## config.mk

```make
export PLATFORM = asap7
export DESIGN_NAME = traffic_state_seq_flat
export DESIGN_NICKNAME = d
export VERILOG_FILES = /design/src/rtl/traffic_pkg.sv /design/src/rtl/traffic_state_seq_if.sv /design/src/rtl/traffic_state_seq_tick_prescaler.sv /design/src/rtl/traffic_state_seq.sv /design/src/flat_wrapper.sv
export SDC_FILE = /design/constraint.sdc
export NUM_CORES = 1
export LEC_CHECK = 0
export BUFFER_PORTS_ARGS = -buffer_cell BUFx2_ASAP7_75t_R
export CORE_MARGIN = 1.5
export CORE_UTILIZATION = 30
export CORNER = BC
export CTS_CLUSTER_SIZE = 40
export DETAILED_ROUTE_END_ITERATION = 8
export GPL_TIMING_DRIVEN = 0
export SLEW_MARGIN = 30
export SYNTH_ARGS = -nofsm -noshare
export SYNTH_HDL_FRONTEND = slang
export SYNTH_SLANG_ARGS = --single-unit
```

## constraint.sdc

```tcl
# times in ps, capacitances in fF
create_clock -name clk -period 190 [get_ports clk]
set_input_delay 19 -clock clk [delete_from_list [all_inputs] [get_ports clk]]
set_output_delay 19 -clock clk [all_outputs]
set_load 2 [all_outputs]
```

## src/rtl/traffic_pkg.sv

```systemverilog
// Shared constants, phase enum and State-to-phase mapping for the
// traffic-light sequencer and its downstream decoder.
package traffic_pkg;

  localparam int NUM_OF_BIT         = 4;
  localparam int YELLOW_LEN         = 2;
  localparam int GREEN_YELLOW_RATIO = 4;

  localparam int GREEN_LEN    = GREEN_YELLOW_RATIO * YELLOW_LEN;
  localparam int YELLOW_FIRST = GREEN_LEN;
  localparam int RED_FIRST    = GREEN_LEN + YELLOW_LEN;
  localparam int STATE_MAX    = (2 ** NUM_OF_BIT) - 1;

  typedef enum logic [1:0] {
    PH_GREEN,
    PH_YELLOW,
    PH_RED
  } phase_e;

  function automatic phase_e phase_of(
    input logic [NUM_OF_BIT-1:0] s
  );
    phase_e ph;
    if (int'(s) < YELLOW_FIRST)
      ph = PH_GREEN;
    else if (int'(s) < RED_FIRST)
      ph = PH_YELLOW;
    else
      ph = PH_RED;
    return ph;
  endfunction

endpackage

```

## src/rtl/traffic_state_seq_if.sv

```systemverilog
// Control/status bundle between the sequencer and its driver.
// TRAFFIC_SEQ_NIGHT_EN adds the night flash-mode request.
interface traffic_state_seq_if
  import traffic_pkg::*;
#(
  parameter int num_of_bit = NUM_OF_BIT
);

  logic                  en;
  logic                  ped_req;
  logic [num_of_bit-1:0] State;
  logic                  step;
  logic                  ped_ack;
`ifdef TRAFFIC_SEQ_NIGHT_EN
  logic                  night;

  modport master (
    output en, ped_req, night,
    input  State, step, ped_ack
  );

  modport slave (
    input  en, ped_req, night,
    output State, step, ped_ack
  );
`else

  modport master (
    output en, ped_req,
    input  State, step, ped_ack
  );

  modport slave (
    input  en, ped_req,
    output State, step, ped_ack
  );
`endif

endinterface

```

## src/rtl/traffic_state_seq_tick_prescaler.sv

```systemverilog
// Clock prescaler: one tick every tick_div enabled cycles.
// Counter holds while en is low.
module tick_prescaler #(
  parameter int tick_div = 15
) (
  input  logic clk,
  input  logic rst_n,
  input  logic en,
  output logic tick
);

  localparam logic [15:0] LAST = 16'(tick_div - 1);

  logic [15:0] div_cnt_q;
  logic [15:0] div_cnt_d;

  assign tick = en && (div_cnt_q == LAST);

  always_comb begin
    div_cnt_d = div_cnt_q;
    if (tick)
      div_cnt_d = '0;
    else if (en)
      div_cnt_d = div_cnt_q + 16'd1;
  end

  always_ff @(posedge clk) begin
    if (!rst_n)
      div_cnt_q <= '0;
    else
      div_cnt_q <= div_cnt_d;
  end

endmodule

```

## src/rtl/traffic_state_seq.sv

```systemverilog
// State sequencer with prescaled stepping and pedestrian green cut.
// TRAFFIC_SEQ_NIGHT_EN enables yellow/red night flashing.
module traffic_state_seq
  import traffic_pkg::*;
#(
  parameter int num_of_bit         = NUM_OF_BIT,
  parameter int green_yellow_ratio = GREEN_YELLOW_RATIO,
  parameter int yellow_len         = YELLOW_LEN,
  parameter int tick_div           = 15,
  parameter int min_green_steps    = 2
) (
  input logic               clk,
  input logic               rst_n,
  traffic_state_seq_if.slave bus
);

  localparam int green_len = green_yellow_ratio * yellow_len;

  localparam logic [num_of_bit-1:0] GREEN_S =
    num_of_bit'(green_len);
  localparam logic [num_of_bit-1:0] MAX_S = '1;
  localparam logic [num_of_bit-1:0] ONE_S =
    num_of_bit'(1);

  logic                  tick;
  logic                  cut;
  logic                  clr;
  logic [num_of_bit-1:0] nxt;

  logic [num_of_bit-1:0] state_q, state_d;
  logic                  step_q, step_d;
  logic                  ack_q, ack_d;
  logic                  pend_q, pend_d;

  tick_prescaler #(
    .tick_div (tick_div)
  ) u_presc (
    .clk   (clk),
    .rst_n (rst_n),
    .en    (bus.en),
    .tick  (tick)
  );

  always_comb begin
    cut = pend_q
       && (int'(state_q) < green_len)
       && (int'(state_q) >= min_green_steps - 1);

    if (cut)
      nxt = GREEN_S;
    else if (state_q == MAX_S)
      nxt = '0;
    else
      nxt = state_q + ONE_S;
`ifdef TRAFFIC_SEQ_NIGHT_EN
    if (bus.night)
      nxt = (state_q != GREEN_S) ? GREEN_S : MAX_S;
`endif

    // entering yellow serves any request, including one on this edge
    clr    = tick && (nxt == GREEN_S);
    pend_d = clr ? 1'b0 : (pend_q | bus.ped_req);
    ack_d  = clr && (pend_q || bus.ped_req);
`ifdef TRAFFIC_SEQ_NIGHT_EN
    if (bus.night) begin
      pend_d = 1'b0;
      ack_d  = 1'b0;
    end
`endif

    state_d = tick ? nxt : state_q;
    step_d  = tick;
  end

  always_ff @(posedge clk) begin
    if (!rst_n) begin
      state_q <= '0;
      step_q  <= 1'b0;
      ack_q   <= 1'b0;
      pend_q  <= 1'b0;
    end else begin
      state_q <= state_d;
      step_q  <= step_d;
      ack_q   <= ack_d;
      pend_q  <= pend_d;
    end
  end

  assign bus.State   = state_q;
  assign bus.step    = step_q;
  assign bus.ped_ack = ack_q;

endmodule

```

## src/flat_wrapper.sv

```systemverilog
// flat-port wrapper written by rule: the top's interface ports become plain ports
module traffic_state_seq_flat import traffic_pkg::*;
#(
  parameter int num_of_bit         = NUM_OF_BIT,
  parameter int green_yellow_ratio = GREEN_YELLOW_RATIO,
  parameter int yellow_len         = YELLOW_LEN,
  parameter int tick_div           = 15,
  parameter int min_green_steps    = 2
)
  (clk, rst_n, bus_en, bus_ped_req, bus_State, bus_step, bus_ped_ack);
  traffic_state_seq_if #(.num_of_bit(num_of_bit)) bus_i ();
  input logic clk;
  input logic rst_n;
  input wire logic [$bits(bus_i.en)-1:0] bus_en;
  input wire logic [$bits(bus_i.ped_req)-1:0] bus_ped_req;
  output wire logic [$bits(bus_i.State)-1:0] bus_State;
  output wire logic [$bits(bus_i.step)-1:0] bus_step;
  output wire logic [$bits(bus_i.ped_ack)-1:0] bus_ped_ack;
  assign bus_i.en = bus_en;
  assign bus_i.ped_req = bus_ped_req;
  assign bus_State = bus_i.State;
  assign bus_step = bus_i.step;
  assign bus_ped_ack = bus_i.ped_ack;
  traffic_state_seq #(.num_of_bit(num_of_bit), .green_yellow_ratio(green_yellow_ratio), .yellow_len(yellow_len), .tick_div(tick_div), .min_green_steps(min_green_steps)) u_core (.clk(clk), .rst_n(rst_n), .bus(bus_i));
endmodule
```

======== Yosys cells after proc, flatten, opt, wreduce, memory -nomap -nowiden ========
Index checks and enable logic that the tools add are counted.
storage, ports and cells
  memory bits (writable) .................. 0
  bits in latches ......................... 0
  logic and storage cells ................. 24
  memory bits (read-only) ................. 0
  memories ................................ 0
  register bits after elaboration ......... 23
operators by class
  bitwise logic cells ..................... 2
  reductions and logical operators ........ 8
  shift operators ......................... 0
  equality and inequality tests ........... 3
  $mul .................................... 0
  $add $sub $neg .......................... 2
  divide/modulo/power cells ............... 0
  $lt $le $gt $ge ......................... 2
  mux-type cells .......................... 2
operators with widths
  operator                 count
  $add A16 B1 Y16 const B  1
  $eq A16 B4 Y1 const B    1
  $eq A4 B4 Y1 const B     2
  $mux W4                  2
  $logic_and A1 B1 Y1      5
  $add A4 B1 Y4 const B    1
  $ge A4 B1 Y1 const B     1
  $lt A4 B4 Y1 const B     1
  $reduce_or A2 Y1         2
  $logic_or A1 B1 Y1       1
  $not A1 Y1               1
  $or A1 B1 Y1             1

======== Depth between registers and ports, before layout ========
Gate-level depths: netlist of run 1.
  depth after elaboration ................. 7
  depth in mapped cells ................... 6

======== Hierarchy ========
A second synthesis of run 1 with hierarchy kept.
second synthesis, totals
  cell total of the unflattened synthesis .. 147
  area total of the unflattened synthesis .. 18.269 um^2
by module, submodules not included
  module             sequential area each (um^2)  area each (um^2)  times used  cells an instance
  tick_prescaler     4.666                        13.064            1           103
  traffic_state_seq  2.041                        5.205             1           44

======== Least setup slack after synthesis of run 1 ========
No wires, ideal clock.
  path type ............................... reg-to-reg
  start ................................... reg u_core.u_presc.div_cnt_q[0]
  end ..................................... reg u_core.state_q[3] (netlist: u_core.bus.State[3])
  path slack .............................. 9.0 ps
  cell stages (with the launch flop) ...... 6
  path buffers ............................ 1
  data required time ...................... 174.9 ps
  clock period less this slack ............ 181.0 ps
  arrival time ............................ 165.9 ps
  path through ............................ DFFHQNx1 AND4x1 AND5x1 BUFx6f AND4x1 OA21x2
between the ends
  cells in the longest elaborated chain, start to end .. 2
RTL lines
  what                    RTL line                                source
  from (decl)             traffic_state_seq_tick_prescaler.sv:14  logic [15:0] div_cnt_q;
  from (signal assigned)  traffic_state_seq_tick_prescaler.sv:31  div_cnt_q <= div_cnt_d;
  $eq A16 B4 Y1           traffic_state_seq_tick_prescaler.sv:17  assign tick = en && (div_cnt_q == LAST);
  $logic_and A1 B1 Y1     traffic_state_seq_tick_prescaler.sv:17
  to (signal assigned)    traffic_state_seq.sv:82                 state_q <= state_d;
  to (decl)               traffic_state_seq.sv:30                 logic [num_of_bit-1:0] state_q, state_d;
No other way between the ends.
A chain may end at the register's enable or synchronous reset.

======== Worst setup path in the final report of run 1 ========
  start ................................... reg u_core.u_presc.div_cnt_q[2]
  end ..................................... reg u_core.u_presc.div_cnt_q[10]
between the ends
  cells in the longest elaborated chain, start to end .. 3
  elaborated cells on any way between the ends .. 4
  those cells by class .................... 1 x add/sub; 1 x eq/ne; 2 x reduce/logical
RTL lines
  what
  branches (longest 3 deep; another with $add A16 B1 Y16)
Several ways; the timed one is not identified.

==> key figures, run 1 <==
Placed design
  • Gpl congestion: 0.507
  • Post-DP HPWL: 216 um
  • Port buffer count: 9

Finish
  • N_diodes: 0
  • Layout area overhead: 18.5%
  • Layout cell share with drive strength beyond 1: 34.9%
  • NumNets Final: 154
  • Fillers: 274

Floorplanning
  • Chip Width: 10.6 um
  • Rows: 27
  • Initial Utilization: 31.4%
  • IO Pins: 10
  • Die height: about 11 um
  • Placeable Area: 55.1 um2
  • Die area: between 100 and 150 um2

Logic synthesis
  • Mean post-synth cell area: 0.133 um2
  • Adder-cell share of the synthesized area: 0%
  • Yosys top cell by area: DFFHQNx1
  • Unique masters post-synth: 25
  • Area of the mapped netlist: 17.3 um2
  • Top post-synthesis cells by area: DFFHQNx1 (39%), AND2x2 (5.1%), AND3x1 (5.1%), OR3x1 (4.6%), AO31x2 (4.0%)
  • Primary FF master, synth: DFFHQNx1
  • Net Count, Synth: 134
  • Synth warn: 1
  • Dominant combinational cell family by area after synthesis: simple AND/OR/NAND/NOR gates
  • Cell count after synthesis: 130
  • Top cell type's share of synthesized area: about two fifths
  • Fraction of registers with async set or reset after synthesis: 0%
  • Post-synth top cells: DFFHQNx1 (23), INVx1 (16), AND2x2 (10), AND3x1 (10), OR3x1 (9)
  • Seq/Total Area, Yosys: roughly two fifths
  • XOR/XNOR share of the synthesized area: 5.56%
  • Compound-Gate Fraction of Synth Area: between 10% and 20%
  • Simple-Gate Fraction of Synth Area: 32.5%
  • Most frequent cell after synthesis: DFFHQNx1
  • Yosys reg bits: 23

Timing
  • Finish-stage setup viols: 0
  • Fmax: between 5000 and 6000 MHz
  • Fin crit period: ~180 ps
  • Fin Setup TNS: 0 ps
  • Final Hold Vio Count: 0
  • RSZ-0062 raised after global routing: no
  • Setup Skew: 3.87 ps
  • Final period util: 96.4%
  • Slew @ Worst Pin: around 44 ps
  • Slew Limit Fails: 0
  • Max-slew headroom: 86.3%

Pwr
  • Sequential share of power: 57.5%
  • PwrDens: ~16000 nW/um2
  • Clock Power Share: approximately a third
  • Tot Pwr: 0.325 mW
  • Sw frac: between 20% and 30%
  • Int Pwr: 0.254 mW
  • Sw Pwr: 0.0714 mW
  • Leak: around 12 nW
  • Gate power share: 7.3%
  • Worst VDD drop: 5.70 mV

Worst setup path
  • CP Launch Type: flip-flop
  • Worst Path Required: 220 ps
  • Critical Path AT: 213 ps
  • CP max-delay cell: DFFHQNx1
  • Max stage delay on crit path: 52 ps
  • Crit path cell chain: OR4x1 > OR5x1 > XOR2x2 > AND2x2
  • Crit Path Class: reg -> reg
  • Worst-path fanout max: 7
  • Crit path capture type: flip-flop

Run status
  • Outcome: finished, final reports clean

Routing
  • Top Layer Used: M5
  • DR DRC count: 0
  • M2 Wirelength: 130 um
  • Avg Vias per Cell: 5.81
  • Routed wl M4: 18 um
  • WL/cell: between 1 and 1.5 um
  • DR WL M3: 135 um
  • 1st-pass router iterations: 2
  • Antenna-violating nets left: 0
  • First DRT Iteration DRCs: 22
  • Detailed Route WL: 288 um
  • DR vias: between 1000 and 1500

CTS
  • CTS tree: done
  • Clock latency on the worst-skew pair: 37 ps
  • Clock-pin slew on the worst setup and hold paths: 31 ps
  • Sink Count: 23
  • Clock Tree Root: BUFx2
  • CTS Buf Count: 3
  • CTS H-Tree Depth: 1
  • Clock Tree Buf Depth: 2

GRT
  • Vias in the first global route: 1102
  • First-pass GRT wire length: 478 um
  • Largest net degree at the start of global routing: 14
  • Aggregate global-route resource usage: 3.23%
  • Grt ovf: 0

Worst hold path
  • Min-Delay Path Class: in -> reg

Job
  • Max Cap Violations: 0
## metal layers
| layer | track usage, % | vias up |
|---|---|---|
| M2 | 7.46 | 635 |
| M6 | 0 | 0 |
| M3 | 6.19 | 44 |
| M4 | 1.44 | 4 |
| M7 | 0 | - |
| M5 | 0.559 | 0 |
| M1 | - | 497 |
## registers in the layout (all words and copies together), names as in the netlist
name / count
u_core.u_presc.div_cnt_q: 16
u_core.bus.step: 1
u_core.bus.State: 4
u_core.pend_q: 1
u_core.bus.ped_ack: 1
## worst max-delay path: cells and delay by family (launching register included)
family / cells / cell delay (ps)
xor+xnor: 1 / 26
flops: 1 / 52
simple gates: 3 / 99
## cell families after synthesis
logic type             after synthesis
AND/OR/NAND/NOR                     58
AO/OA/AOI/OAI                       24
flip-flops                          23
buffers and inverters               19
XOR/XNOR                             6
## per-stage QoR
stage,setup WS [ps],utilization (%),hold WS (ps),cells,instance area [um2]
finish,6.92,37.2,6.93,203,20.5
global route,1.27,37.2,6.12,203,20.5
CTS,1.40,36.4,5.86,198,20.1
detailed placement,-4.65,35.4,36.9,193,19.5
global placement,-3.45,35.4,36.2,193,19.5
floorplan,9.01,-,18.5,130,17.3
## power by group through the flow
stage	combinational, mW	sequential [mW]	clock, mW
6_report	0.0238	0.187	0.114
5_1_grt	0.0248	0.187	0.120
4_1_cts	0.0194	0.188	0.117
3_5_place_dp	0.0189	0.195	0
3_3_place_gp	0.0188	0.195	0
2_1_floorplan	0.0151	0.194	0
## cell usage in the layout, fill, tap and decap left out, drive strengths merged
cell,netlist,layout
INV,16,16
NOR2,3,3
AO31,3,3
OR5,3,3
BUF,3,22
AND2,10,10
DFFHQN,23,23
OA21,4,4
OAI21,5,5
AND3,12,12
AO21,5,5
OR2,2,2
OR3,9,9
XNOR2,2,2
NAND2,3,3
OR4,6,6
NAND3,2,2
NOR3,1,1
XOR2,4,4
OA211,2,2
AND5,1,1
AND4,6,6
AOI21,5,5
## cell type report
cell class                      count  area [um2]  area share (%)
Clock buffer                        4       0.452            2.20
Sequential cell                    23        6.72            32.8
Tap cell                           54        1.57            7.68
Buffer                              3       0.365            1.78
Timing Repair Buffer               15        1.17            5.69
Inverter                           16       0.700            3.41
Multi-Input combinational cell     88        9.52            46.4
## timing repair
action	in CTS	in global routing
pin swaps	0	1
gates resized for setup	1	0
hold buffers	1	0
setup buffers	0	5
endpoints found under the hold margin	3	0
endpoints found under the setup margin	6	11
## final timing paths
check	start	end	slack [ps]	cells past startpoint
worst max-delay path	u_core.u_presc.div_cnt_q[2]	u_core.u_presc.div_cnt_q[10]	7	4
worst min-delay path	rst_n	u_core.bus.step	7	3
worst max register to register	u_core.u_presc.div_cnt_q[2]	u_core.u_presc.div_cnt_q[10]	7	4
worst min register to register	u_core.u_presc.div_cnt_q[5]	u_core.u_presc.div_cnt_q[5]	49	2
(Power assumes the default switching activity.)
==> run 2, diff against run 1 <==
--- a/config.mk
+++ b/config.mk
@@ -15,4 +15,6 @@
 export SLEW_MARGIN = 30
 export SYNTH_ARGS = -nofsm -noshare
 export SYNTH_HDL_FRONTEND = slang
+export SYNTH_HIERARCHICAL = 1
+export SYNTH_MINIMUM_KEEP_SIZE = 0
 export SYNTH_SLANG_ARGS = --single-unit
==> key figures, run 2 <==
Timing
  • Setup Skew: 3.67 ps (-0.198 ps)
  • Final period util: 99.3% (+3.0 points)
  • Worst hold margin: 2.39 ps (-4.54 ps)
  • Slew @ Worst Pin: 38.6 ps (-5.22 ps)
  • Slew Limit Fails: 0 (unchanged)
  • Final Hold Vio Count: 0 (unchanged)
  • Finish-stage setup viols: 0 (unchanged)
  • Max-slew headroom: 87.9% (+1.6 points)
  • Fin crit period: 189 ps (+5.61 ps)
  • Fmax: 5300 MHz (-3.0%)
  • RSZ-0062 raised after global routing: yes

Placed design
  • Post-DP HPWL: 219 um (+1.5%)
  • Gpl congestion: 0.490 (-3.3%)
  • Port buffer count: 9 (unchanged)
  • Dpl cells: 212 (+9.8%)

Worst setup path
  • Delay-heaviest family, CP: simple AND/OR/NAND/NOR gates
  • CP max-delay cell: DFFHQNx2
  • Buf/Inv on CP: 1 (+1)
  • Worst reg2reg path depth: 7 (+3)
  • Max stage delay on crit path: 48 ps (-3 ps)
  • Crit Path Class: reg -> reg
  • Critical Path AT: 228 ps (+15 ps)
  • Stages on worst setup path: 7 (+3)
  • Crit path capture type: flip-flop
  • Worst Path Required: 229 ps (+9 ps)
  • CP Launch Type: flip-flop
  • Crit path cell chain: AND4x1 > AND3x1 > AND4x2 > INVx2 > OR4x1 > OA211x2 > OA21x2
  • Worst-path fanout max: 3 (-4)

Finish
  • Largest register FFs: 16 (unchanged)
  • Most flop-heavy register: u_core/u_presc/div_cnt_q
  • Most frequent cells in the layout: DFFHQNx1 (20), BUFx2 (16), INVx1 (16), OA21x2 (14)
  • Layout cell share with drive strength beyond 1: 42.2% (+7.3 points)
  • Final Non-Filler Cells: 222 (+9.4%)
  • Most common cell after layout, fill and taps aside: DFFHQNx1
  • N_diodes: 0 (unchanged)
  • Layout area overhead: 17.6%
  • NumNets Final: 171 (+11%)

CTS
  • CTS H-Tree Depth: 1 (unchanged)
  • CTS Buf Count: 3 (unchanged)
  • CTS Hold Bufs: 0 (-1)
  • Sink Count: 23 (unchanged)
  • Clock Tree Root: BUFx2
  • CTS tree: done
  • Clock-pin slew on the worst setup and hold paths: 28 ps (-2 ps)
  • Clock latency on the worst-skew pair: 37 ps (about the same)
  • Clock Tree Buf Depth: 2 (unchanged)

Pwr
  • Worst VDD drop: 2.95 mV (-48%)
  • Clock Power Share: 29.2% (-6.0 points)
  • Leak: 14.3 nW (+14%)
  • Tot Pwr: 0.295 mW (-9.4%)
  • PwrDens: 13700 nW/um2 (-14%)
  • Int Pwr: 0.223 mW (-12%)
  • Sequential share of power: 63.1% (+5.6 points)
  • Sw frac: 24.2% (+2.2 points)
  • Gate power share: 7.6% (+0.3 points)
  • Sw Pwr: 0.0713 mW (-0.15%)

Routing
  • First DRT Iteration DRCs: 40 (+82%)
  • WL/cell: 1.43 um (+0.65%)
  • Antenna-violating nets left: 0 (unchanged)
  • DR vias: 1296 (+9.8%)
  • 1st-pass router iterations: 3 (+1)
  • DR DRC count: 0 (unchanged)
  • Detailed Route WL: 317 um (+10%)
  • Avg Vias per Cell: 5.84 (+0.43%)

Logic synthesis
  • Yosys top cell by area: DFFHQNx1
  • Net Count, Synth: 151 (+13%)
  • Synth warn: 34 (+33)
  • Unique masters post-synth: 29 (+16%)
  • Cell count after synthesis: 147 (+13%)
  • Area of the mapped netlist: 18.3 um2 (+5.7%)
  • Top cell type's share of synthesized area: 36.7% (-2.1 points)
  • Primary FF master, synth: DFFHQNx1
  • Top post-synthesis cells by area: DFFHQNx1 (37%), OA21x2 (7.8%), AND3x1 (5.3%), OR3x1 (5.3%), OAI21x1 (5.1%)
  • Fraction of registers with async set or reset after synthesis: 0% (unchanged)
  • Seq/Total Area, Yosys: 36.7% (-2.1 points)
  • Most frequent cell after synthesis: DFFHQNx1
  • Mean post-synth cell area: 0.124 um2 (-6.6%)
  • Post-synth top cells: DFFHQNx1 (23), INVx1 (17), OA21x2 (14)
  • Yosys reg bits: 23 (unchanged)

Run status
  • Outcome: finished, final reports clean

Worst hold path
  • Min-Delay Path Class: in -> reg
  • Worst hold stages: 2 (-1)

Floorplanning
  • Chip Width: 10.8 um (+2.0%)
  • Rows: 28 (+3.7%)
  • Die height: 10.8 um (+2.0%)
  • Die area: 117 um2 (+4.0%)
  • IO Pins: 10 (unchanged)
  • Initial Utilization: 31.1% (-0.30 points)
  • Placeable Area: 58.8 um2 (+6.7%)

GRT
  • First-pass GRT wire length: 510 um (+6.7%)
  • Vias in the first global route: 1167 (+5.9%)
  • Largest net degree at the start of global routing: 13 (-1)
  • Grt ovf: 0 (unchanged)
  • Aggregate global-route resource usage: 3.44% (+0.21 points)

Job
  • Max Cap Violations: 0 (unchanged)
run 2: changes by cell type in the layout (fill, tap and decap cells not counted), moves of 3 or more:
| cell | change |
|---|---|
| OA21x2 | +10 |
| OR4x1 | -3 |
| BUFx3 | +5 |
| AO31x2 | -3 |
| AOI21x1 | -3 |
| OAI21x1 | +3 |
| AND2x2 | -3 |
| INVx2 | +3 |
run 2: power by group through the flow:
stage / Sequential, mW / Clock, mW / Combinational, mW
after floorplan: 0.193 / 0 / 0.0179
after global placement: 0.193 / 0 / 0.0226
after detailed placement: 0.193 / 0 / 0.0225
after CTS: 0.186 / 0.0875 / 0.0226
after global routing: 0.186 / 0.0916 / 0.0235
final: 0.186 / 0.0860 / 0.0225
run 2: final cells by class:
type / instances / area (um2)
buffer: 5 / 0.525
fill: 299 / 37.3
tap: 56 / 1.63
clock buffer: 4 / 0.292
sequential: 23 / 6.75
inverter: 19 / 0.875
multi-input combinational: 96 / 9.89
timing repair buffer: 19 / 1.52
run 2: logic make-up after synthesis:
logic type	Yosys count	synth area share (%)
AOI/OAI and AO/OA	31	18.6
buffers and inverters	28	9.26
xor gates and xnor gates	4	3.51
DFF	23	36.7
and+or+nand+nor	61	31.9
run 2: what timing repair did:
action,CTS,global route
gates resized for setup,2,3
setup endpoints to repair,4,6
pin swaps,1,1
gates cloned,0,1
setup buffers,5,4
run 2: worst paths after layout:
check,from,slack [ps],end
max,u_core/u_presc/div_cnt_q[15],1,u_core/bus.State[3]
max reg2reg,u_core/u_presc/div_cnt_q[15],1,u_core/bus.State[3]
min,rst_n,2,u_core/u_presc/div_cnt_q[15]
min reg2reg,u_core/bus.State[3],47,u_core/bus.ped_ack
run 2: metal layers:
metal | vias to the layer above | track usage [%] | wire length [um]
M1 | 552 | - | -
M7 | - | 0 | 0
M3 | 47 | 6.55 | 148
M6 | 0 | 0 | 0
M4 | 5 | 1.67 | 25
M2 | 692 | 8.01 | 142
M5 | 0 | 0.440 | 1
run 2: through the flow:
step | worst slack (ps) | setup TNS [ps] | cell area, um2 | util [%]
floorplan | -18.5 | -43.7 | 18.3 | -
global route | -3.27 | -4.67 | 21.5 | 36.5
CTS | -11.2 | -27.0 | 21.4 | 36.4
global placement | -27.9 | -70.4 | 20.6 | 35.1
finish | 1.31 | 0 | 21.5 | 36.5
detailed placement | -27.0 | -67.9 | 20.6 | 35.1
